===== src/rtl/adder_driver_if.sv =====
// Operand/result bus between adder_driver and an adder-class accelerator.
interface adder_driver_if #(
  parameter int ADDER_BITS = 8
);
  logic                  a_valid;
  logic [ADDER_BITS-1:0] a_data;
  logic                  b_valid;
  logic [ADDER_BITS-1:0] b_data;
  logic [ADDER_BITS-1:0] c_data;

  modport master (
    output a_valid, a_data, b_valid, b_data,
    input  c_data
  );

  modport slave (
    input  a_valid, a_data, b_valid, b_data,
    output c_data
  );
endinterface


===== src/rtl/adder_driver.sv =====
// Buffers host operand pairs, drives them to an adder and stores the returned sums.
// Define ADDER_DRIVER_CHECK_EN to compare each sum and count mismatches per run.
module adder_driver #(
  parameter int ADDER_BITS = 8,
  parameter int DEPTH      = 16,
  parameter int ADDR_BITS  = $clog2(DEPTH)
) (
  input  logic                  clock,
  input  logic                  reset,
  input  logic                  wr_en,
  input  logic [ADDR_BITS-1:0]  wr_addr,
  input  logic [ADDER_BITS-1:0] wr_a,
  input  logic [ADDER_BITS-1:0] wr_b,
  input  logic                  start,
  input  logic [ADDR_BITS:0]    len,
  output logic                  busy,
  output logic                  done,
  input  logic [ADDR_BITS-1:0]  rd_addr,
  output logic [ADDER_BITS-1:0] rd_data,
  adder_driver_if.master        adder,
  output logic [ADDR_BITS:0]    mismatch_cnt,
  output logic                  error
);

  typedef enum logic [1:0] {S_IDLE, S_DRIVE, S_CAPTURE, S_DONE} state_t;

  localparam logic [ADDR_BITS:0]   DEPTH_L = (ADDR_BITS+1)'(DEPTH);
  localparam logic [ADDR_BITS:0]   LEN_ONE = 1;
  localparam logic [ADDR_BITS-1:0] IDX_ONE = 1;

  state_t                state;
  logic [ADDR_BITS-1:0]  idx;
  logic [ADDR_BITS-1:0]  idx_nx;
  logic [ADDR_BITS:0]    eff_len;
  logic [ADDR_BITS:0]    len_clamped;
  logic                  last_pair;
  logic                  host_wr;
  logic [ADDER_BITS-1:0] first_a;
  logic [ADDER_BITS-1:0] first_b;
  logic [ADDER_BITS-1:0] op_a   [DEPTH];
  logic [ADDER_BITS-1:0] op_b   [DEPTH];
  logic [ADDER_BITS-1:0] result [DEPTH];

  assign host_wr     = wr_en && (state == S_IDLE || state == S_DONE);
  assign len_clamped = (len > DEPTH_L) ? DEPTH_L : len;
  assign idx_nx      = idx + IDX_ONE;
  assign last_pair   = ({1'b0, idx} == (eff_len - LEN_ONE));
  assign rd_data     = result[rd_addr];

  // A write to entry 0 alongside start must reach the first drive, so bypass the buffer.
  assign first_a = (host_wr && wr_addr == '0) ? wr_a : op_a[0];
  assign first_b = (host_wr && wr_addr == '0) ? wr_b : op_b[0];

  always_ff @(posedge clock) begin
    if (host_wr) begin
      op_a[wr_addr] <= wr_a;
      op_b[wr_addr] <= wr_b;
    end
  end

  always_ff @(posedge clock or negedge reset) begin
    if (!reset) begin
      state         <= S_IDLE;
      idx           <= '0;
      eff_len       <= '0;
      busy          <= 1'b0;
      done          <= 1'b0;
      adder.a_valid <= 1'b0;
      adder.b_valid <= 1'b0;
      adder.a_data  <= '0;
      adder.b_data  <= '0;
      for (int unsigned i = 0; i < DEPTH; i++) result[i] <= '0;
    end else begin
      adder.a_valid <= 1'b0;
      adder.b_valid <= 1'b0;
      done          <= 1'b0;
      case (state)
        S_IDLE: begin
          if (start) begin
            eff_len <= len_clamped;
            idx     <= '0;
            if (len_clamped == '0) begin
              state <= S_DONE;
              done  <= 1'b1;
            end else begin
              state         <= S_DRIVE;
              busy          <= 1'b1;
              adder.a_valid <= 1'b1;
              adder.b_valid <= 1'b1;
              adder.a_data  <= first_a;
              adder.b_data  <= first_b;
            end
          end
        end
        S_DRIVE: state <= S_CAPTURE;
        S_CAPTURE: begin
          result[idx] <= adder.c_data;
          if (last_pair) begin
            state <= S_DONE;
            busy  <= 1'b0;
            done  <= 1'b1;
          end else begin
            idx           <= idx_nx;
            state         <= S_DRIVE;
            adder.a_valid <= 1'b1;
            adder.b_valid <= 1'b1;
            adder.a_data  <= op_a[idx_nx];
            adder.b_data  <= op_b[idx_nx];
          end
        end
        S_DONE:  state <= S_IDLE;
        default: state <= S_IDLE;
      endcase
    end
  end

`ifdef ADDER_DRIVER_CHECK_EN
  logic [ADDER_BITS-1:0] exp_sum;
  assign exp_sum = adder.a_data + adder.b_data;

  always_ff @(posedge clock or negedge reset) begin
    if (!reset) begin
      mismatch_cnt <= '0;
      error        <= 1'b0;
    end else if (state == S_IDLE && start) begin
      mismatch_cnt <= '0;
      error        <= 1'b0;
    end else if (state == S_CAPTURE && adder.c_data != exp_sum) begin
      error <= 1'b1;
      if (mismatch_cnt != DEPTH_L) mismatch_cnt <= mismatch_cnt + LEN_ONE;
    end
  end
`else
  assign mismatch_cnt = '0;
  assign error        = 1'b0;
`endif

endmodule

===== src/flat_wrapper.sv =====
// flat-port wrapper written by rule: the top's interface ports become plain ports
module adder_driver_flat 
#(
  parameter int ADDER_BITS = 8,
  parameter int DEPTH      = 16,
  parameter int ADDR_BITS  = $clog2(DEPTH)
)
  (clock, reset, wr_en, wr_addr, wr_a, wr_b, start, len, busy, done, rd_addr, rd_data, mismatch_cnt, error, adder_a_valid, adder_a_data, adder_b_valid, adder_b_data, adder_c_data);
  adder_driver_if #(.ADDER_BITS(ADDER_BITS)) adder_i ();
  input  logic clock;
  input  logic reset;
  input  logic wr_en;
  input  logic [ADDR_BITS-1:0] wr_addr;
  input  logic [ADDER_BITS-1:0] wr_a;
  input  logic [ADDER_BITS-1:0] wr_b;
  input  logic start;
  input  logic [ADDR_BITS:0] len;
  output logic busy;
  output logic done;
  input  logic [ADDR_BITS-1:0] rd_addr;
  output logic [ADDER_BITS-1:0] rd_data;
  output logic [ADDR_BITS:0] mismatch_cnt;
  output logic error;
  output wire logic [$bits(adder_i.a_valid)-1:0] adder_a_valid;
  output wire logic [$bits(adder_i.a_data)-1:0] adder_a_data;
  output wire logic [$bits(adder_i.b_valid)-1:0] adder_b_valid;
  output wire logic [$bits(adder_i.b_data)-1:0] adder_b_data;
  input wire logic [$bits(adder_i.c_data)-1:0] adder_c_data;
  assign adder_a_valid = adder_i.a_valid;
  assign adder_a_data = adder_i.a_data;
  assign adder_b_valid = adder_i.b_valid;
  assign adder_b_data = adder_i.b_data;
  assign adder_i.c_data = adder_c_data;
  adder_driver #(.ADDER_BITS(ADDER_BITS), .DEPTH(DEPTH), .ADDR_BITS(ADDR_BITS)) u_core (.clock(clock), .reset(reset), .wr_en(wr_en), .wr_addr(wr_addr), .wr_a(wr_a), .wr_b(wr_b), .start(start), .len(len), .busy(busy), .done(done), .rd_addr(rd_addr), .rd_data(rd_data), .adder(adder_i), .mismatch_cnt(mismatch_cnt), .error(error));
endmodule

===== config.mk =====
export PLATFORM = asap7
export DESIGN_NAME = adder_driver_flat
export DESIGN_NICKNAME = d
export VERILOG_FILES = /design/src/rtl/adder_driver_if.sv /design/src/rtl/adder_driver.sv /design/src/flat_wrapper.sv
export SDC_FILE = /design/constraint.sdc
export NUM_CORES = 1
export LEC_CHECK = 0
export ABC_AREA = 1
export ABC_CLOCK_PERIOD_IN_PS = 452
export BUFFER_PORTS_ARGS = -buffer_cell BUFx2_ASAP7_75t_R
export CORE_MARGIN = 3
export CORE_UTILIZATION = 30
export CORNER = BC
export CTS_BUF_LIST = BUFx8_ASAP7_75t_R
export DETAILED_ROUTE_END_ITERATION = 7
export SLEW_MARGIN = 25
export SYNTH_ARGS = -nofsm -noshare
export SYNTH_HDL_FRONTEND = slang
export SYNTH_SLANG_ARGS = --single-unit

===== constraint.sdc =====
# times in ps, capacitances in fF
create_clock -name clock -period 452 [get_ports clock]
set_input_delay 0 -clock clock [delete_from_list [all_inputs] [get_ports clock]]
set_output_delay 0 -clock clock [all_outputs]
set_load 2 [all_outputs]

===== asap7_excerpts/config.mk =====
# Some lines of asap7/config.mk
# The design's config.mk overrides what is set with ?=.
export DONT_USE_CELLS          = *x1p*_ASAP7* *xp*_ASAP7*
export DONT_USE_CELLS          += SDF* ICG*
export IO_PLACER_H             ?= M4
export IO_PLACER_V             ?= M5
export PLACE_DENSITY ?= 0.60
export MIN_ROUTING_LAYER       ?= M2
export MIN_CLK_ROUTING_LAYER   ?= M4
export MAX_ROUTING_LAYER       ?= M7

===== asap7_excerpts/tech.lef =====
# Some lines of asap7/lef/asap7_tech_1x_201209.lef
LAYER M1
  TYPE ROUTING ;
  DIRECTION VERTICAL ;
  PITCH 0.036 ;
  WIDTH 0.018 ;
END M1
LAYER M2
  TYPE ROUTING ;
  DIRECTION HORIZONTAL ;
  WIDTH 0.018 ;
  PITCH 0.045 0.036 ;
END M2
LAYER M3
  TYPE ROUTING ;
  DIRECTION VERTICAL ;
  PITCH 0.036 ;
  WIDTH 0.018 ;
END M3
LAYER M4
  TYPE ROUTING ;
  DIRECTION HORIZONTAL ;
  PITCH 0.048 ;
  WIDTH 0.024 ;
END M4
LAYER M5
  TYPE ROUTING ;
  DIRECTION VERTICAL ;
  PITCH 0.048 ;
  WIDTH 0.024 ;
END M5
LAYER M6
  TYPE ROUTING ;
  DIRECTION HORIZONTAL ;
  PITCH 0.064 ;
  WIDTH 0.032 ;
END M6
LAYER M7
  TYPE ROUTING ;
  DIRECTION VERTICAL ;
  PITCH 0.064 ;
  WIDTH 0.032 ;
  TYPE ROUTING ;
  DIRECTION VERTICAL ;
END M7
# Some lines of asap7/lef/asap7sc7p5t_28_R_1x_220121a.lef
SITE asap7sc7p5t
  CLASS CORE ;
  SIZE 0.054 BY 0.270 ;
END asap7sc7p5t

===== asap7_excerpts/setRC.tcl =====
# Some lines of asap7/setRC.tcl
# kohm/um and fF/um, for estimates until the routed wires are extracted.
set_layer_rc -layer M2 -resistance 4.62311E-02 -capacitance 1.84542E-01
set_layer_rc -layer M3 -resistance 3.63251E-02 -capacitance 1.53955E-01
set_layer_rc -layer M4 -resistance 2.03083E-02 -capacitance 1.89434E-01
set_layer_rc -layer M5 -resistance 1.93005E-02 -capacitance 1.71593E-01
set_layer_rc -layer M6 -resistance 1.18619E-02 -capacitance 1.76146E-01
set_layer_rc -layer M7 -resistance 1.25311E-02 -capacitance 1.47030E-01
set_wire_rc -signal -resistance 3.23151E-02 -capacitance 1.73323E-01
set_wire_rc -clock -resistance 5.13971E-02 -capacitance 1.44549E-01

===== asap7_excerpts/cells.lib =====
/* Excerpt of the cell library that the flow read, with its values unchanged. It holds, for a
   selection of cell families, the type with the most instances after synthesis of run 1. It also
   covers part of the worst setup path after synthesis of run 1. Delay tables are given for some
   arcs of that path, cut to the rows and columns near its slews and loads. The other tables are
   samples, cut to their first index points. All files have the units and conditions of the first.
   Everything else is left out. */
/* asap7/lib/NLDM/asap7sc7p5t_AO_RVT_FF_nldm_211120.lib.gz */
library (asap7sc7p5t_AO_RVT_FF_nldm_211120) {
  delay_model : table_lookup;
  capacitive_load_unit (1,ff);
  leakage_power_unit : "1pW";
  time_unit : "1ps";
  voltage_unit : "1V";
  nom_temperature : 0;
  nom_voltage : 0.77;
  operating_conditions (PVT_0P77V_0C) {
    process : 1;
    temperature : 0;
    voltage : 0.77;
  }
  lu_table_template (delay_template_7x7_x1) {
    variable_1 : input_net_transition;
    variable_2 : total_output_net_capacitance;
  }
  cell (AOI21x1_ASAP7_75t_R) {
    area : 0.11664;
    pin (Y) {
      direction : output;
      function : "(!A1 * !B) + (!A2 * !B)";
      max_capacitance : 23.04;
      timing () {
        related_pin : "A1";
        timing_sense : negative_unate;
        timing_type : combinational;
        cell_rise (delay_template_7x7_x1) {
          index_1 ("10, 20");
          index_2 ("0.72, 1.44");
          values ( \
            "8.06032, 10.0689", \
            "9.52115, 11.8893" \
          );
        }
      }
    }
    pin (A1) {
      direction : input;
      capacitance : 1.23979;
    }
    pin (A2) {
      direction : input;
      capacitance : 1.08977;
    }
    pin (B) {
      direction : input;
      capacitance : 1.24162;
    }
  }
}
/* asap7/lib/NLDM/asap7sc7p5t_INVBUF_RVT_FF_nldm_220122.lib.gz */
library (asap7sc7p5t_INVBUF_RVT_FF_nldm_211120) {
  lu_table_template (delay_template_7x7_x1) {
    variable_1 : input_net_transition;
    variable_2 : total_output_net_capacitance;
  }
  cell (BUFx3_ASAP7_75t_R) {
    area : 0.08748;
    pin (Y) {
      direction : output;
      function : "A";
      max_capacitance : 92.16;
      timing () {
        related_pin : "A";
        timing_sense : positive_unate;
        timing_type : combinational;
        cell_rise (delay_template_7x7_x1) {
          index_1 ("40, 80");
          index_2 ("5.76, 11.52");
          values ( \
            "24.0605, 29.4169", \
            "28.8689, 34.2457" \
          );
        }
      }
    }
    pin (A) {
      direction : input;
      capacitance : 0.693513;
    }
  }
}
/* asap7/lib/NLDM/asap7sc7p5t_OA_RVT_FF_nldm_211120.lib.gz */
library (asap7sc7p5t_OA_RVT_FF_nldm_211120) {
  lu_table_template (delay_template_7x7_x1) {
    variable_1 : input_net_transition;
    variable_2 : total_output_net_capacitance;
  }
  power_lut_template (power_template_7x7_x1) {
    variable_1 : input_transition_time;
    variable_2 : total_output_net_capacitance;
  }
  cell (OA21x2_ASAP7_75t_R) {
    area : 0.10206;
    leakage_power () {
      value : 118.393;
    }
    pin (Y) {
      direction : output;
      function : "(A1 * B) + (A2 * B)";
      max_capacitance : 92.16;
      internal_power () {
        related_pin : "B";
        when : "(!A1 * A2)";
        rise_power (power_template_7x7_x1) {
          index_1 ("5, 10, 20");
          index_2 ("1.44, 2.88");
          values ( \
            "0.2211, 0.231332", \
            "0.215092, 0.224645", \
            "0.210249, 0.217085" \
          );
        }
      }
    }
    pin (A1) {
      direction : input;
      capacitance : 0.618357;
    }
    pin (A2) {
      direction : input;
      capacitance : 0.64849;
    }
    pin (B) {
      direction : input;
      capacitance : 0.636321;
    }
  }
  cell (OAI21x1_ASAP7_75t_R) {
    area : 0.11664;
    pin (Y) {
      direction : output;
      function : "(!A1 * !A2) + (!B)";
      max_capacitance : 46.08;
      timing () {
        related_pin : "A1";
        timing_sense : negative_unate;
        timing_type : combinational;
        cell_fall (delay_template_7x7_x1) {
          index_1 ("5, 10, 20");
          index_2 ("0.72, 1.44");
          values ( \
            "5.76011, 7.29546", \
            "6.50992, 8.20331", \
            "7.56468, 9.48916" \
          );
        }
      }
    }
    pin (A1) {
      direction : input;
      capacitance : 1.23921;
    }
    pin (A2) {
      direction : input;
      capacitance : 1.07892;
    }
    pin (B) {
      direction : input;
      capacitance : 1.37889;
    }
  }
}
/* asap7/lib/NLDM/asap7sc7p5t_SIMPLE_RVT_FF_nldm_211120.lib.gz */
library (asap7sc7p5t_SIMPLE_RVT_FF_nldm_250407) {
  lu_table_template (delay_template_7x7) {
    variable_1 : input_net_transition;
    variable_2 : total_output_net_capacitance;
  }
  power_lut_template (power_template_7x7) {
    variable_1 : input_transition_time;
    variable_2 : total_output_net_capacitance;
  }
  cell (NAND2x1_ASAP7_75t_R) {
    area : 0.08748;
    cell_leakage_power : 73.0228;
    leakage_power () {
      value : 73.0228;
    }
    pin (Y) {
      direction : output;
      function : "(!A) + (!B)";
      max_capacitance : 46.08;
      timing () {
        related_pin : "B";
        timing_sense : negative_unate;
        timing_type : combinational;
        cell_rise (delay_template_7x7) {
          index_1 ("5, 10, 20");
          index_2 ("0.72, 1.44, 2.88");
          values ( \
            "6.22961, 8.31209, 12.2772", \
            "7.80387, 9.91639, 13.8902", \
            "10.0462, 12.84, 17.2648" \
          );
        }
      }
      internal_power () {
        related_pin : "B";
        rise_power (power_template_7x7) {
          index_1 ("5, 10, 20");
          index_2 ("0.72, 1.44, 2.88");
          values ( \
            "0.258992, 0.283162, 0.305277", \
            "0.236216, 0.257186, 0.281577", \
            "0.228164, 0.240709, 0.257539" \
          );
        }
      }
    }
    pin (A) {
      direction : input;
      capacitance : 1.07898;
    }
    pin (B) {
      direction : input;
      capacitance : 1.08055;
    }
  }
  cell (NOR2x1_ASAP7_75t_R) {
    area : 0.08748;
    cell_leakage_power : 45.8729;
    leakage_power () {
      value : 45.8729;
    }
    pin (Y) {
      direction : output;
      function : "(!A * !B)";
      max_capacitance : 46.08;
    }
    pin (A) {
      direction : input;
      capacitance : 1.08944;
    }
    pin (B) {
      direction : input;
      capacitance : 1.10419;
    }
  }
}
/* asap7/lib/NLDM/asap7sc7p5t_SEQ_RVT_FF_nldm_220123.lib */
library (asap7sc7p5t_SEQ_RVT_FF_nldm_220123) {
  lu_table_template (delay_template_7x7) {
    variable_1 : input_net_transition;
    variable_2 : total_output_net_capacitance;
  }
  cell (DFFASRHQNx1_ASAP7_75t_R) {
    area : 0.37908;
    pin (QN) {
      direction : output;
      function : "IQN";
      max_capacitance : 46.08;
      timing () {
        related_pin : "CLK";
        timing_sense : non_unate;
        timing_type : rising_edge;
        cell_fall (delay_template_7x7) {
          index_1 ("5, 10");
          index_2 ("2.88, 5.76, 11.52");
          values ( \
            "46.7566, 56.3899, 71.9257", \
            "48.2945, 57.9249, 73.4601" \
          );
        }
      }
    }
    pin (CLK) {
      direction : input;
      capacitance : 0.503152;
    }
    pin (D) {
      direction : input;
      capacitance : 0.623429;
    }
    pin (RESETN) {
      direction : input;
      capacitance : 0.802909;
    }
    pin (SETN) {
      direction : input;
      capacitance : 1.16446;
    }
    ff (IQN,IQNN) {
      clear : "!SETN";
      clocked_on : "CLK";
      next_state : "!D";
      preset : "!RESETN";
    }
  }
}

## Yosys cells after proc, flatten, opt, wreduce, memory -nomap -nowiden

Memory sizes are Yosys's and may differ from the RTL's.
Index checks and enable logic that the tools add are counted.

- $add $sub $neg: 2
- $mul: 0
- Div/mod/pow operators: 0
- $lt $le $gt $ge: 4
- Equal/unequal tests: 8
- Shifts and indexed selects: 0
- Multiplexer cells: 38
- Bitwise operators: 2
- Reductions and logical operators: 12

Operators by type and width:

| cell | count |
|---|---|
| bitwise mux 128 bit | 1 |
| two-way mux 8 bit | 11 |
| binary-select mux 8 bit (select 4 bit) | 1 |
| demux 8 bit (select 4 bit) | 1 |
| case mux 8 bit (2 select lines) | 2 |
| two-way mux 1 bit | 11 |
| greater-or-equal comparator 5 bit, second input constant | 2 |
| NOT 4 -> 5 bit | 2 |
| two-way mux 4 bit | 2 |
| case mux 2 bit (4 select lines) | 1 |
| case mux 4 bit (2 select lines) | 1 |
| AND reduction 4 bit | 2 |
| two-way mux 2 bit | 3 |
| != test 2 bit, second input constant | 3 |
| case mux 1 bit (2 select lines) | 3 |
| equality test 4 x 5 -> 1 bit | 1 |
| greater-than comparator 5 bit, second input constant | 1 |
| zero test 5 bit | 1 |
| less-than comparator 5 x 1 -> 1 bit, second input constant | 1 |
| two-way mux 5 bit | 1 |
| subtractor 5 x 1 -> 5 bit, second input constant | 1 |
| adder 4 x 1 -> 4 bit, second input constant | 1 |
| equality test 2 bit, second input constant | 2 |
| zero test 4 bit | 1 |
| 8 further kinds | 10 |

- Bits in registers: 158
- Latch bits: 0
- Bits in writable memories: 256
- Memory bits (read-only): 0
- Logic and storage cells: 92
- Memories: 2

Memory list:

| memory | words | width | rd ports | clocked after memory_dff | wr ports | RTL line | text |
|---|---|---|---|---|---|---|---|
| u_core.op_a | 16 | 8 | 2 | 0 | 1 | adder_driver.sv:40 | `logic [ADDER_BITS-1:0] op_a [DEPTH];` |
| u_core.op_b | 16 | 8 | 2 | 0 | 1 | adder_driver.sv:41 | `logic [ADDER_BITS-1:0] op_b [DEPTH];` |

## Logic depth before layout (Yosys ltp)

Gate-level depths: netlist of run 1.

- Depth in word-level cells: 8
- Gate-level depth with buffers: 12
- Depth with buffers taken out: 9

## Worst setup path before layout of run 1

OpenSTA, ideal clock, no wires.

- Path type: reg2reg
- Start: reg u_core.state[1]
- End: reg, netlist name u_core.adder.b_data[1]
- Arrival time: 206.3 ps
- Data required time: 437.0 ps
- Slack: 230.7 ps
- Stages on the path, launching flop included: 11
- Period minus slack after synthesis: 221.3 ps
- Cells stage by stage: DFFASRHQNx1 -> INVx2 -> NAND2x2 -> INVx2 -> NOR2x1 -> NAND3x1 -> BUFx3 -> OAI21x1 -> AOI21x1 -> OAI21x1 -> NAND2x1

- Cells in the longest elaborated chain, start to end: 8

Ends and longest elaborated chain:

| item | RTL line | text |
|---|---|---|
| from (decl) | adder_driver.sv:31 | `state_t state;` |
| from (signal assigned) | adder_driver.sv:63 | `state <= S_IDLE;` |
| from (signal assigned) | adder_driver.sv:83 | `state <= S_DONE;` |
| from (signal assigned) | adder_driver.sv:86 | `state <= S_DRIVE;` |
| equality test 2 bit / zero test 2 bit (equally long branches) | adder_driver.sv:44, adder_driver.sv:77 |  |
| logical OR 1 bit | adder_driver.sv:44 | `assign host_wr = wr_en && (state == S_IDLE \|\| state == S_DONE);` |
| logical AND 1 bit | adder_driver.sv:44 |  |
| logical AND 1 bit | adder_driver.sv:52 | `assign first_b = (host_wr && wr_addr == '0) ? wr_b : op_b[0];` |
| two-way mux 8 bit | adder_driver.sv:52 |  |
| two-way mux 8 bit | adder_driver.sv:82 | `if (len_clamped == '0) begin` |
| two-way mux 8 bit | adder_driver.sv:79 | `if (start) begin` |
| case mux 8 bit (2 select lines) | adder_driver.sv:77 | `case (state)` |

Several ways; a longest one is shown, not always the timed one. The select of a mux whose other input is x is not followed.
A chain may end at the register's enable or synchronous reset.

## Worst setup path in the final report of run 1

- Start: reg u_core.state[0]
- End: mem u_core.op_a[14][4]

- Cells in the longest elaborated chain, start to end: 5

Ends and longest elaborated chain:

| item | RTL line | text |
|---|---|---|
| equality test 2 bit / zero test 2 bit (equally long branches) | adder_driver.sv:44 |  |
| logical OR 1 bit (*) | adder_driver.sv:44 |  |
| logical AND 1 bit (*) | adder_driver.sv:44 |  |
| two-way mux 1 bit (*) | adder_driver.sv:55 | `if (host_wr) begin` |
| two-way mux 1 bit (implied by the code) (*) | adder_driver.sv:56 | `op_a[wr_addr] <= wr_a;` |
| to (decl) | adder_driver.sv:40 |  |

Mark *: on every way between the ends. The rest lies on a longest branch, timed or not.

## Use of the excerpt's cells after synthesis of run 1

Cells by type:

| cell | count | area of all instances (um^2) |
|---|---|---|
| NAND2x1 | 359 | 31.405 |
| NOR2x1 | 342 | 29.918 |
| OA21x2 | 296 | 30.210 |
| DFFASRHQNx1 | 158 | 59.895 |
| AOI21x1 | 103 | 12.014 |
| OAI21x1 | 95 | 11.081 |
| BUFx3 | 20 | 1.750 |
| other types (26) | 943 | 142.753 |
| total | 2316 | 319.025 |

## Cell delays on the worst setup path before layout of run 1

OpenSTA, ideal clock, no wires.

- Path type: reg2reg
- Clock arrival at the launching flip-flop: 0.0 ps

Arc by arc:

| cell | pins | transitions | slew at the input (ps) | fanout | load (fF) | arc delay (ps) |
|---|---|---|---|---|---|---|
| DFFASRHQNx1 | CLK -> QN | rise -> fall | 0.0 | 5 | 4.37 | 50.2 |
| INVx2 | A -> Y | fall -> rise | 33.9 | 3 | 3.92 | 15.9 |
| NAND2x2 | B -> Y | rise -> fall | 19.5 | 4 | 3.95 | 11.4 |
| INVx2 | A -> Y | fall -> rise | 15.0 | 5 | 3.62 | 11.0 |
| NOR2x1 | A -> Y | rise -> fall | 14.2 | 3 | 3.59 | 16.7 |
| NAND3x1 | A -> Y | fall -> rise | 22.9 | 7 | 7.16 | 30.8 |
| BUFx3 | A -> Y | rise -> rise | 53.1 | 10 | 10.78 | 30.3 |
| OAI21x1 | A2 -> Y | rise -> fall | 25.3 | 2 | 2.29 | 12.7 |
| AOI21x1 | A1 -> Y | fall -> rise | 18.4 | 1 | 1.24 | 11.0 |
| OAI21x1 | A1 -> Y | rise -> fall | 18.5 | 1 | 1.08 | 8.4 |
| NAND2x1 | B -> Y | fall -> rise | 11.7 | 1 | 0.62 | 7.9 |

- Arrival time: 206.3 ps
- Data required time: 437.0 ps
- Slack: 230.7 ps

==> impl_metrics.json, run 1 <==
{
  "outcome": "complete, no violations",
  "rsz0062_at_grt": "false",
  "hold_ws_ps": 2.34,
  "coreArea_um2": 1050,
  "slew_headroom_pct": 37.4,
  "cp.arrival_ps": 402,
  "fill_cells": 4872,
  "fin_area_um2": 353,
  "finalHoldViolations": 0,
  "crit_fanout": 22,
  "layout.nets": 2643,
  "h-tree-depth": 2,
  "drc": 0,
  "clk_pin_slew_ps": 13,
  "antenna_cells": 0,
  "end_kind": "flop",
  "num_vias": 21300,
  "io_buffers": 68,
  "cts_made_buffers": 48,
  "cts_tree": "built",
  "dr.pass1.iters": 3,
  "hp-class": "primary input to async pin",
  "wl_per_cell_um": 2.55,
  "clk_latency_ps": 71,
  "drt_iter0_drc": 324,
  "synth.avg_cell_area_um2": 0.138,
  "clock_skew_ps": 8.18,
  "drv_slew": 0,
  "cp-start-kind": "flop",
  "layout-drive-gt1-share_pct": 25.4,
  "ys_warn_count": 1,
  "globalplace.congestion": 0.555,
  "clkSinkCount": 414,
  "grt_max_degree": 71,
  "crit_type": "flop to flop",
  "antenna_left": 0,
  "ys_ff_latch": 414,
  "dieArea_um2": 1490,
  "min_period_over_period_pct": 75.4,
  "postCtsSetupRepairBufs": 0,
  "ctsRootBufferMaster": "BUFx8",
  "synth_cells": 2316,
  "die_h_um": 38.6,
  "irDropWorstVdd_mv": 4.43,
  "dpl-instance-area_um2": 328,
  "grt_pass1_wl_um": 11100,
  "max_freq_mhz": 2930,
  "wl_um": 7480,
  "synth_area_um2": 319,
  "worstMarginPinSlew_ps": 200,
  "p_per_area_nw_per_um2": 17600,
  "cts.hold.buffers_added": 164,
  "setup_tns_ps": 0,
  "grt-ovfl-total": 0,
  "dp_hpwl_um": 4730,
  "grt_usage_pct": 5.88,
  "ys_types": 33,
  "seq_area_frac_synth_pct": 42.2,
  "placed_cells": 2684,
  "drt-vias-per-instance": 7.25,
  "synthToLayoutAreaGrowth_pct": 10.5,
  "start_util_pct": 30.5,
  "clockBufferDepth": 3,
  "first_global_vias": 18100,
  "drv_cap": 0,
  "cp.required_ps": 513,
  "fin_cells": 2937,
  "die_w_um": 38.6,
  "pin_count": 75,
  "setup_viol": 0,
  "utilization_pct": 33.7,
  "row_count": 119,
  "p_leak_nw": 188,
  "period_needed_ps": 341
}
area by class of cell:
| cell class | instances | area [um2] | area share, % |
|---|---|---|---|
| tie cells | 164 | 7.17 | 2.03 |
| clock buffers | 60 | 10.5 | 2.98 |
| repair buffers | 266 | 20.8 | 5.89 |
| clock inverters | 27 | 1.56 | 0.443 |
| well taps | 298 | 8.69 | 2.46 |
| multi-input cells | 1641 | 166 | 47.1 |
| flip-flops and latches | 414 | 135 | 38.2 |
| inverters | 67 | 3.11 | 0.881 |
sequential cells by signal (all words and copies together) (netlist names):
| register | cells |
|---|---|
| u_core.idx | 4 |
| u_core.adder.a_data | 8 |
| u_core.result | 128 |
| u_core.adder.b_data | 8 |
| u_core.state | 2 |
| u_core.eff_len | 5 |
| u_core.op_a | 128 |
| u_core.done | 1 |
| u_core.adder.b_valid | 1 |
| u_core.op_b | 128 |
| u_core.busy | 1 |
Yosys cell counts:
master | n | area [um2]
OAI21x1 | 95 | 11.1
INVx1 | 58 | 2.54
BUFx5 | 1 | 0.117
OA21x2 | 296 | 30.2
NOR2x2 | 3 | 0.437
INVx2 | 7 | 0.408
AOI21x1 | 103 | 12.0
AOI211x1 | 1 | 0.175
NOR3x1 | 129 | 20.7
OAI22x1 | 5 | 0.729
XNOR2x2 | 1 | 0.160
AO21x1 | 227 | 19.9
BUFx6f | 3 | 0.437
BUFx4f | 5 | 0.583
OR4x1 | 2 | 0.204
NOR2x1 | 342 | 29.9
DFFHQNx1 | 256 | 74.6
BUFx3 | 20 | 1.75
INVx3 | 1 | 0.0729
AND2x2 | 17 | 1.49
BUFx12f | 2 | 0.525
AND3x4 | 2 | 0.408
XOR2x2 | 4 | 0.642
TIEHIx1 | 1 | 0.0437
INVx4 | 1 | 0.0875
TIELOx1 | 1 | 0.0437
NAND2x2 | 6 | 0.875
NAND3x1 | 19 | 3.05
BUFx2 | 161 | 11.7
AND3x1 | 26 | 2.27
NAND2x1 | 359 | 31.4
AO22x1 | 4 | 0.525
DFFASRHQNx1 | 158 | 59.9
worst max-delay path, stage by stage, from the launching register on:
cell and delay [ps]:
DFFASRHQNx1 63, NAND2x2 34, BUFx3 36, INVx2 11, NOR2x1 20, AND3x4 28
BUFx2 17, NAND2x1 26, BUFx3 38, NAND2x1 15, OA21x2 17, BUFx2 13
cell families after synthesis:
logic type	Yosys count	share of synthesized area [%]
compound gates	731	23.4
xor+xnor	5	0.251
other cells	2	0.0274
buf+inv	259	5.72
flops	414	42.2
simple gates	905	28.4
path summary, 6_finish.rpt:
| kind | from | end | slack (ps) | cells past startpoint |
|---|---|---|---|---|
| worst min-delay path | reset | u_core.adder.a_data[1] | 2 | 6 |
| worst max register to register | u_core.state[0] | u_core.op_a[14][4] | 111 | 11 |
| max in group asynchronous | reset | u_core.result[86] | 398 | 6 |
| min in group clock | adder_c_data[0] | u_core.result[80] | 7 | 5 |
| worst min register to register | u_core.eff_len[4] | u_core.eff_len[4] | 40 | 1 |
| worst max-delay path | u_core.state[0] | u_core.op_a[14][4] | 111 | 11 |
routing by layer:
metal,wire (um),part of all wire (%),vias up,GRT usage [%]
M1,-,-,8051,-
M2,3440,46,12200,15.8
M3,3280,44,921,10.5
M4,617,8.3,113,1.43
M5,137,1.8,2,0.948
M6,0,0,0,0
M7,0,0,-,0
cells in the final DEF (no fill, tap or decap):
| cell type | instances |
|---|---|
| NOR3x1 | 129 |
| TIEHIx1 | 158 |
| AND2x2 | 17 |
| BUFx2 | 230 |
| INVx2 | 11 |
| INVx4 | 2 |
| BUFx16f | 2 |
| AO22x1 | 4 |
| NAND2x2 | 7 |
| TIELOx1 | 6 |
| AND3x4 | 2 |
| AO21x1 | 227 |
| AND3x1 | 26 |
| DFFASRHQNx1 | 158 |
| AOI211x1 | 1 |
| NOR2x1 | 342 |
| NAND2x1 | 358 |
| OR4x1 | 2 |
| BUFx8 | 61 |
| XOR2x2 | 4 |
| OAI21x1 | 95 |
| CKINVDCx8 | 1 |
| INVx1 | 79 |
| OA21x2 | 296 |
| OAI22x1 | 5 |
| BUFx3 | 28 |
| DFFHQNx1 | 256 |
| BUFx6f | 5 |
| NAND3x1 | 19 |
| XNOR2x2 | 1 |
| AOI21x1 | 103 |
| INVx3 | 1 |
| NOR2x2 | 3 |
where the power goes:
part	switching, mW	leakage [nW]	internal (mW)
Clock	0.518	9.81	0.612
Sequential	0.475	52.2	2.20
Combinational	1.22	126	1.18
per-stage QoR:
step	setup WS (ps)	total power, mW
after floorplan	231	4.76
after global placement	133	5.03
after detailed placement	131	5.02
after CTS	116	6.21
after global routing	100	6.41
final	111	6.20
Note: power is estimated with default switching activity, not from simulation.
==> inputs of run 2 (changes only) <==
--- a/config.mk
+++ b/config.mk
@@ -6,7 +6,7 @@
 export NUM_CORES = 1
 export LEC_CHECK = 0
 export ABC_AREA = 1
-export ABC_CLOCK_PERIOD_IN_PS = 452
+export ABC_CLOCK_PERIOD_IN_PS = 356
 export BUFFER_PORTS_ARGS = -buffer_cell BUFx2_ASAP7_75t_R
 export CORE_MARGIN = 3
 export CORE_UTILIZATION = 30
==> constraint.sdc (replaced) <==
# times in ps, capacitances in fF
create_clock -name clock -period 356 [get_ports clock]
set_input_delay 0 -clock clock [delete_from_list [all_inputs] [get_ports clock]]
set_output_delay 0 -clock clock [all_outputs]
set_load 2 [all_outputs]
==> run 2 against run 1 <==
Against the previous run:
- flip-flop and latch count did not move
- sequential power rose by 27%
- clock-buffer cell count fell by 4
- combinational power rose by 28%
- die area did not move
- total power rose by 26%
- clock skew fell by 1.3 ps
- setup slack got worse by 55 ps
- register-to-register slack got worse by 55 ps
==> impl_metrics.json, run 2 (synthesis results as in run 1) <==
{
  "wl_per_cell_um": 2.53,
  "antenna_cells": 0,
  "globalplace.congestion": 0.550,
  "drt_iter0_drc": 267,
  "drt-vias-per-instance": 7.30,
  "drv_slew": 0,
  "pin_count": 75,
  "synthToLayoutAreaGrowth_pct": 11.1,
  "outcome": "complete, no violations",
  "row_count": 119,
  "drv_cap": 0,
  "grt_usage_pct": 5.90,
  "end_kind": "flop",
  "dr.pass1.iters": 3,
  "clkSinkCount": 414,
  "worstMarginPinSlew_ps": 247,
  "crit_buf_inv": 1,
  "grt_pass1_wl_um": 11200,
  "die_w_um": 38.6,
  "hp-class": "primary input to flop",
  "num_vias": 21600,
  "setup_viol": 0,
  "irDropWorstVdd_mv": 6.01,
  "cp_slowest_cell": "DFFASRHQNx1",
  "postCtsSetupRepairBufs": 0,
  "slew_headroom_pct": 22.7,
  "grt-ovfl-total": 0,
  "die_h_um": 38.6,
  "clk_latency_ps": 70,
  "finalHoldViolations": 0,
  "wl_um": 7480,
  "rsz0062_at_grt": "false",
  "fin_area_um2": 354,
  "min_period_over_period_pct": 84.3,
  "clk_pin_slew_ps": 12,
  "io_buffers": 68,
  "crit_fanout": 58,
  "hold_ws_ps": 8.40,
  "cts_tree": "built",
  "crit_type": "flop to flop",
  "coreArea_um2": 1050,
  "p_leak_nw": 190,
  "cp.arrival_ps": 365,
  "period_needed_ps": 300,
  "layout-drive-gt1-share_pct": 25.8,
  "reg_top3": "u_core.op_a: 128 flops, u_core.op_b: 128 flops, u_core.result: 128 flops",
  "h-tree-depth": 2,
  "cpPeakStageDelay_ps": 75,
  "total_power_mw": 7.82,
  "setup_tns_ps": 0,
  "final_cell_mix": "NAND2x1 (358), NOR2x1 (342), OA21x2 (296)",
  "dieArea_um2": 1490,
  "layout.nets": 2662,
  "critical-path-top-delay-family": "flip-flops",
  "fill_cells": 4799,
  "clockBufferDepth": 3,
  "p_per_area_nw_per_um2": 22100,
  "start_util_pct": 30.5,
  "path_cells": "BUFx6f -> NOR3x1 -> NOR2x1 -> AOI21x1 -> OAI21x1 -> AOI21x1 -> OAI21x1 -> NAND2x1",
  "setup_slack_ps": 55.8,
  "ctsRootBufferMaster": "BUFx8",
  "cp-start-kind": "flop",
  "clock_skew_ps": 6.90,
  "dpl-instance-area_um2": 330,
  "cts_made_buffers": 48,
  "dp_hpwl_um": 4800,
  "cp.required_ps": 421,
  "drc": 0,
  "final_common_cell": "NAND2x1",
  "place_ws_ps": 79.5,
  "grt_max_degree": 104,
  "antenna_left": 0,
  "first_global_vias": 18500,
  "max_freq_mhz": 3330
}
[run 2: timing repair]
item,in CTS,in global routing
endpoints found under the setup margin,0,0
hold buffers,167,1
hold endpoints to repair,572,1
[run 2: through the flow]
stage | std cells | util, %
after floorplan | 2478 | -
after global placement | 2700 | 31.5
after CTS | 2951 | 33.8
final | 2953 | 33.9
after detailed placement | 2700 | 31.5
after global routing | 2953 | 33.9
[run 2: worst reg2reg max path, stage delays in order, from the launching register on]
cell,delay (ps)
DFFASRHQNx1,75
BUFx6f,37
NOR3x1,112
NOR2x1,14
AOI21x1,10
OAI21x1,16
AOI21x1,11
OAI21x1,12
NAND2x1,8
[run 2: worst paths after layout]
kind                                     endpoint  slack (ps)  cells after the start         startpoint
max                        u_core.adder.a_data[6]          56                      8      u_core.idx[0]
min                             u_core.eff_len[2]           8                      7             len[4]
max reg2reg                u_core.adder.a_data[6]          56                      8      u_core.idx[0]
min reg2reg                     u_core.eff_len[4]          40                      1  u_core.eff_len[4]
max in group asynchronous  u_core.adder.b_data[3]         257                      9              reset
min in group asynchronous       u_core.result[59]          10                      7              reset
[run 2: power by group]
group,internal (mW),switching (mW),total [mW]
Sequential,2.79,0.595,3.38
Combinational,1.50,1.56,3.06
Clock,0.731,0.654,1.39
[run 2: metal layers]
layer | share of wire (%) | vias up | global-route usage (%) | routed length, um
M5 | 1.6 | 0 | 0.867 | 121
M3 | 44 | 1042 | 10.8 | 3330
M2 | 45 | 12300 | 15.7 | 3360
M4 | 8.9 | 124 | 1.44 | 669
M1 | - | 8086 | - | -
M6 | 0 | 0 | 0 | 0
M7 | 0 | - | 0 | 0
[run 2: area by class of cell]
class	count	area [um2]	area share, %
Multi-Input combinational cell	1641	166	46.9
Sequential cell	414	135	38.0
Timing Repair Buffer	285	22.9	6.46
Clock buffer	56	9.80	2.77
Tap cell	298	8.69	2.45
Tie cell	164	7.17	2.02
Inverter	67	3.11	0.877
Clock inverter	28	1.90	0.535
==> inputs of run 3 (changes only) <==
--- a/config.mk
+++ b/config.mk
@@ -6,7 +6,7 @@
 export NUM_CORES = 1
 export LEC_CHECK = 0
 export ABC_AREA = 1
-export ABC_CLOCK_PERIOD_IN_PS = 356
+export ABC_CLOCK_PERIOD_IN_PS = 240
 export BUFFER_PORTS_ARGS = -buffer_cell BUFx2_ASAP7_75t_R
 export CORE_MARGIN = 3
 export CORE_UTILIZATION = 30
==> constraint.sdc (replaced) <==
# times in ps, capacitances in fF
create_clock -name clock -period 240 [get_ports clock]
set_input_delay 0 -clock clock [delete_from_list [all_inputs] [get_ports clock]]
set_output_delay 0 -clock clock [all_outputs]
set_load 2 [all_outputs]
==> run 3 against run 2 <==
Against the previous run:
- sequential power rose by 49%
- setup slack worse by 54 ps
- clock-buffer cell count rose by 4
- worst hold slack got worse by 1.4 ps
- global-route usage decreased by 0.21 points
- clock power is 53% higher
- combinational power rose by 51%
- clock skew is 0.97 ps lower
- critical path type unchanged
- largest cell class unchanged
- largest power group unchanged
==> impl_metrics.json, run 3 (synthesis results as in run 1) <==
{
  "crit_fanout": 30,
  "regArea_um2": 135,
  "max_freq_mhz": 4200,
  "end_kind": "flop",
  "cp-start-kind": "flop",
  "cp_slowest_cell": "DFFASRHQNx1",
  "drv_slew": 0,
  "crit_type": "flop to flop",
  "placed_cells": 2753,
  "cts_tree": "built",
  "cp.arrival_ps": 290,
  "globalplace.congestion": 0.556,
  "drt-vias-per-instance": 7.08,
  "start_util_pct": 30.5,
  "worstMarginPinSlew_ps": 155,
  "die_h_um": 38.6,
  "combPwrFrac_pct": 39.3,
  "pwr-share-seq_pct": 42.7,
  "clk_latency_ps": 70,
  "grt-ovfl-total": 0,
  "cpPeakStageDelay_ps": 45,
  "path_cells": "BUFx6f -> INVx2 -> BUFx24 -> NOR3x1 -> NOR2x1 -> AOI21x1 -> OAI21x1 -> AOI21x1 -> OAI21x1 -> NAND2x1",
  "antenna_left": 0,
  "final_cell_mix": "NAND2x1 (358), NOR2x1 (329), OA21x2 (296)",
  "p_sw_share_pct": 35.5,
  "fill_cells": 4841,
  "min_period_over_period_pct": 99.1,
  "setup_tns_ps": 0,
  "reg_top3": "u_core.op_a: 128 flops, u_core.op_b: 128 flops, u_core.result: 128 flops",
  "ctsRootBufferMaster": "BUFx8",
  "cp.required_ps": 292,
  "clkPwrFrac_pct": 18.0,
  "setup_slack_ps": 2.09,
  "utilization_pct": 34.9,
  "num_vias": 21300,
  "io_buffers": 68,
  "slew_headroom_pct": 51.4,
  "wl_per_cell_um": 2.42,
  "final_common_cell": "NAND2x1",
  "grt_usage_pct": 5.70,
  "drc": 0,
  "hp-class": "primary input to async pin",
  "setup_viol": 0,
  "clockBufferDepth": 3,
  "drt_iter0_drc": 361,
  "dieArea_um2": 1490,
  "wl_um": 7290,
  "cts_made_buffers": 49,
  "dr.pass1.iters": 4,
  "crit_buf_inv": 3,
  "die_w_um": 38.6,
  "rsz0062_at_grt": "true",
  "drv_cap": 0,
  "first_global_vias": 18400,
  "outcome": "complete, no violations",
  "p_int_mw": 7.59,
  "switchingPower_mw": 4.19,
  "period_needed_ps": 238,
  "layout-drive-gt1-share_pct": 28.3,
  "pin_count": 75,
  "p_per_area_nw_per_um2": 32300,
  "clock_skew_ps": 5.93,
  "clkSinkCount": 414,
  "p_leak_nw": 207,
  "row_count": 119,
  "dp_hpwl_um": 4750,
  "place_ws_ps": 4.97,
  "grt_pass1_wl_um": 10800,
  "coreArea_um2": 1050,
  "clk_pin_slew_ps": 12,
  "multiInputGateArea_um2": 168,
  "finalHoldViolations": 0,
  "h-tree-depth": 2,
  "antenna_cells": 0,
  "irDropWorstVdd_mv": 9.86,
  "layout.nets": 2723,
  "grt_max_degree": 65,
  "fin_cells": 3011,
  "critical-path-top-delay-family": "buffers and inverters",
  "synthToLayoutAreaGrowth_pct": 14.3
}
==> run 3: cell types whose count changed in the layout (fill, tap and decap cells not counted), moves of 13 or more <==
cell | previous run | this run
NOR2x2 | 3 | 16
BUFx3 | 31 | 57
NOR2x1 | 342 | 329
BUFx6f | 18 | 45
==> run 3: area by class of cell <==
class | instances | share of cell area [%]
clock buffers | 60 | 2.88
inverters | 67 | 0.856
tie cells | 164 | 1.97
clock inverters | 22 | 0.332
repair buffers | 345 | 8.68
flip-flops and latches | 414 | 36.9
multi-input cells | 1641 | 46.0
well taps | 298 | 2.38
==> run 3: layer usage <==
metal,GRT usage [%],routed length (um),vias up
M7,0,0,-
M6,0,0,0
M5,0.946,134,2
M2,14.7,3220,12100
M1,-,-,8199
M3,10.7,3310,876
M4,1.39,626,126
==> run 3: stage by stage <==
step                      total power [mW]  hold WS, ps  area (um2)
after floorplan                       8.97        -16.9         326
final                                 11.8         7.02         365
after CTS                             11.7        0.137         360
after detailed placement              9.52         18.4         337
after global routing                  12.2         4.39         365
after global placement                9.51         19.5         337
==> run 3: repair_timing <==
| action | in CTS | in global routing |
|---|---|---|
| hold buffers | 160 | 0 |
| pin swaps | 0 | 13 |
| setup buffers | 0 | 12 |
| gates cloned | 0 | 4 |
| resized for setup | 1 | 35 |
| setup endpoints to repair | 1 | 48 |
| hold endpoints to repair | 572 | 0 |
==> run 3: power by group through the flow <==
stage | combinational (mW) | sequential, mW | clock, mW
after global routing | 4.86 | 5.10 | 2.24
after CTS | 4.55 | 5.01 | 2.15
after global placement | 4.42 | 5.09 | 0
after floorplan | 3.96 | 5.02 | 0
final | 4.63 | 5.03 | 2.12
after detailed placement | 4.44 | 5.08 | 0
==> run 3: worst register-to-register path, stage by stage (launching register included) <==
cell and delay (ps):
DFFASRHQNx1 45, BUFx6f 18, INVx2 15, BUFx24 26, NOR3x1 46, NOR2x1 14
AOI21x1 11, OAI21x1 13, AOI21x1 12, OAI21x1 11, NAND2x1 9
==> run 3: worst paths after layout <==
kind	startpoint	endpoint	slack [ps]	depth (start not counted)
worst max-delay path	u_core.idx[0]	u_core.adder.a_data[0]	2	10
worst min-delay path	reset	u_core.result[37]	7	6
worst max register to register	u_core.idx[0]	u_core.adder.a_data[0]	2	10
worst min register to register	u_core.adder.b_data[3]	u_core.adder.b_data[3]	46	3
max in group asynchronous	reset	u_core.adder.a_data[3]	138	7
min in group clock	len[4]	u_core.done	7	7
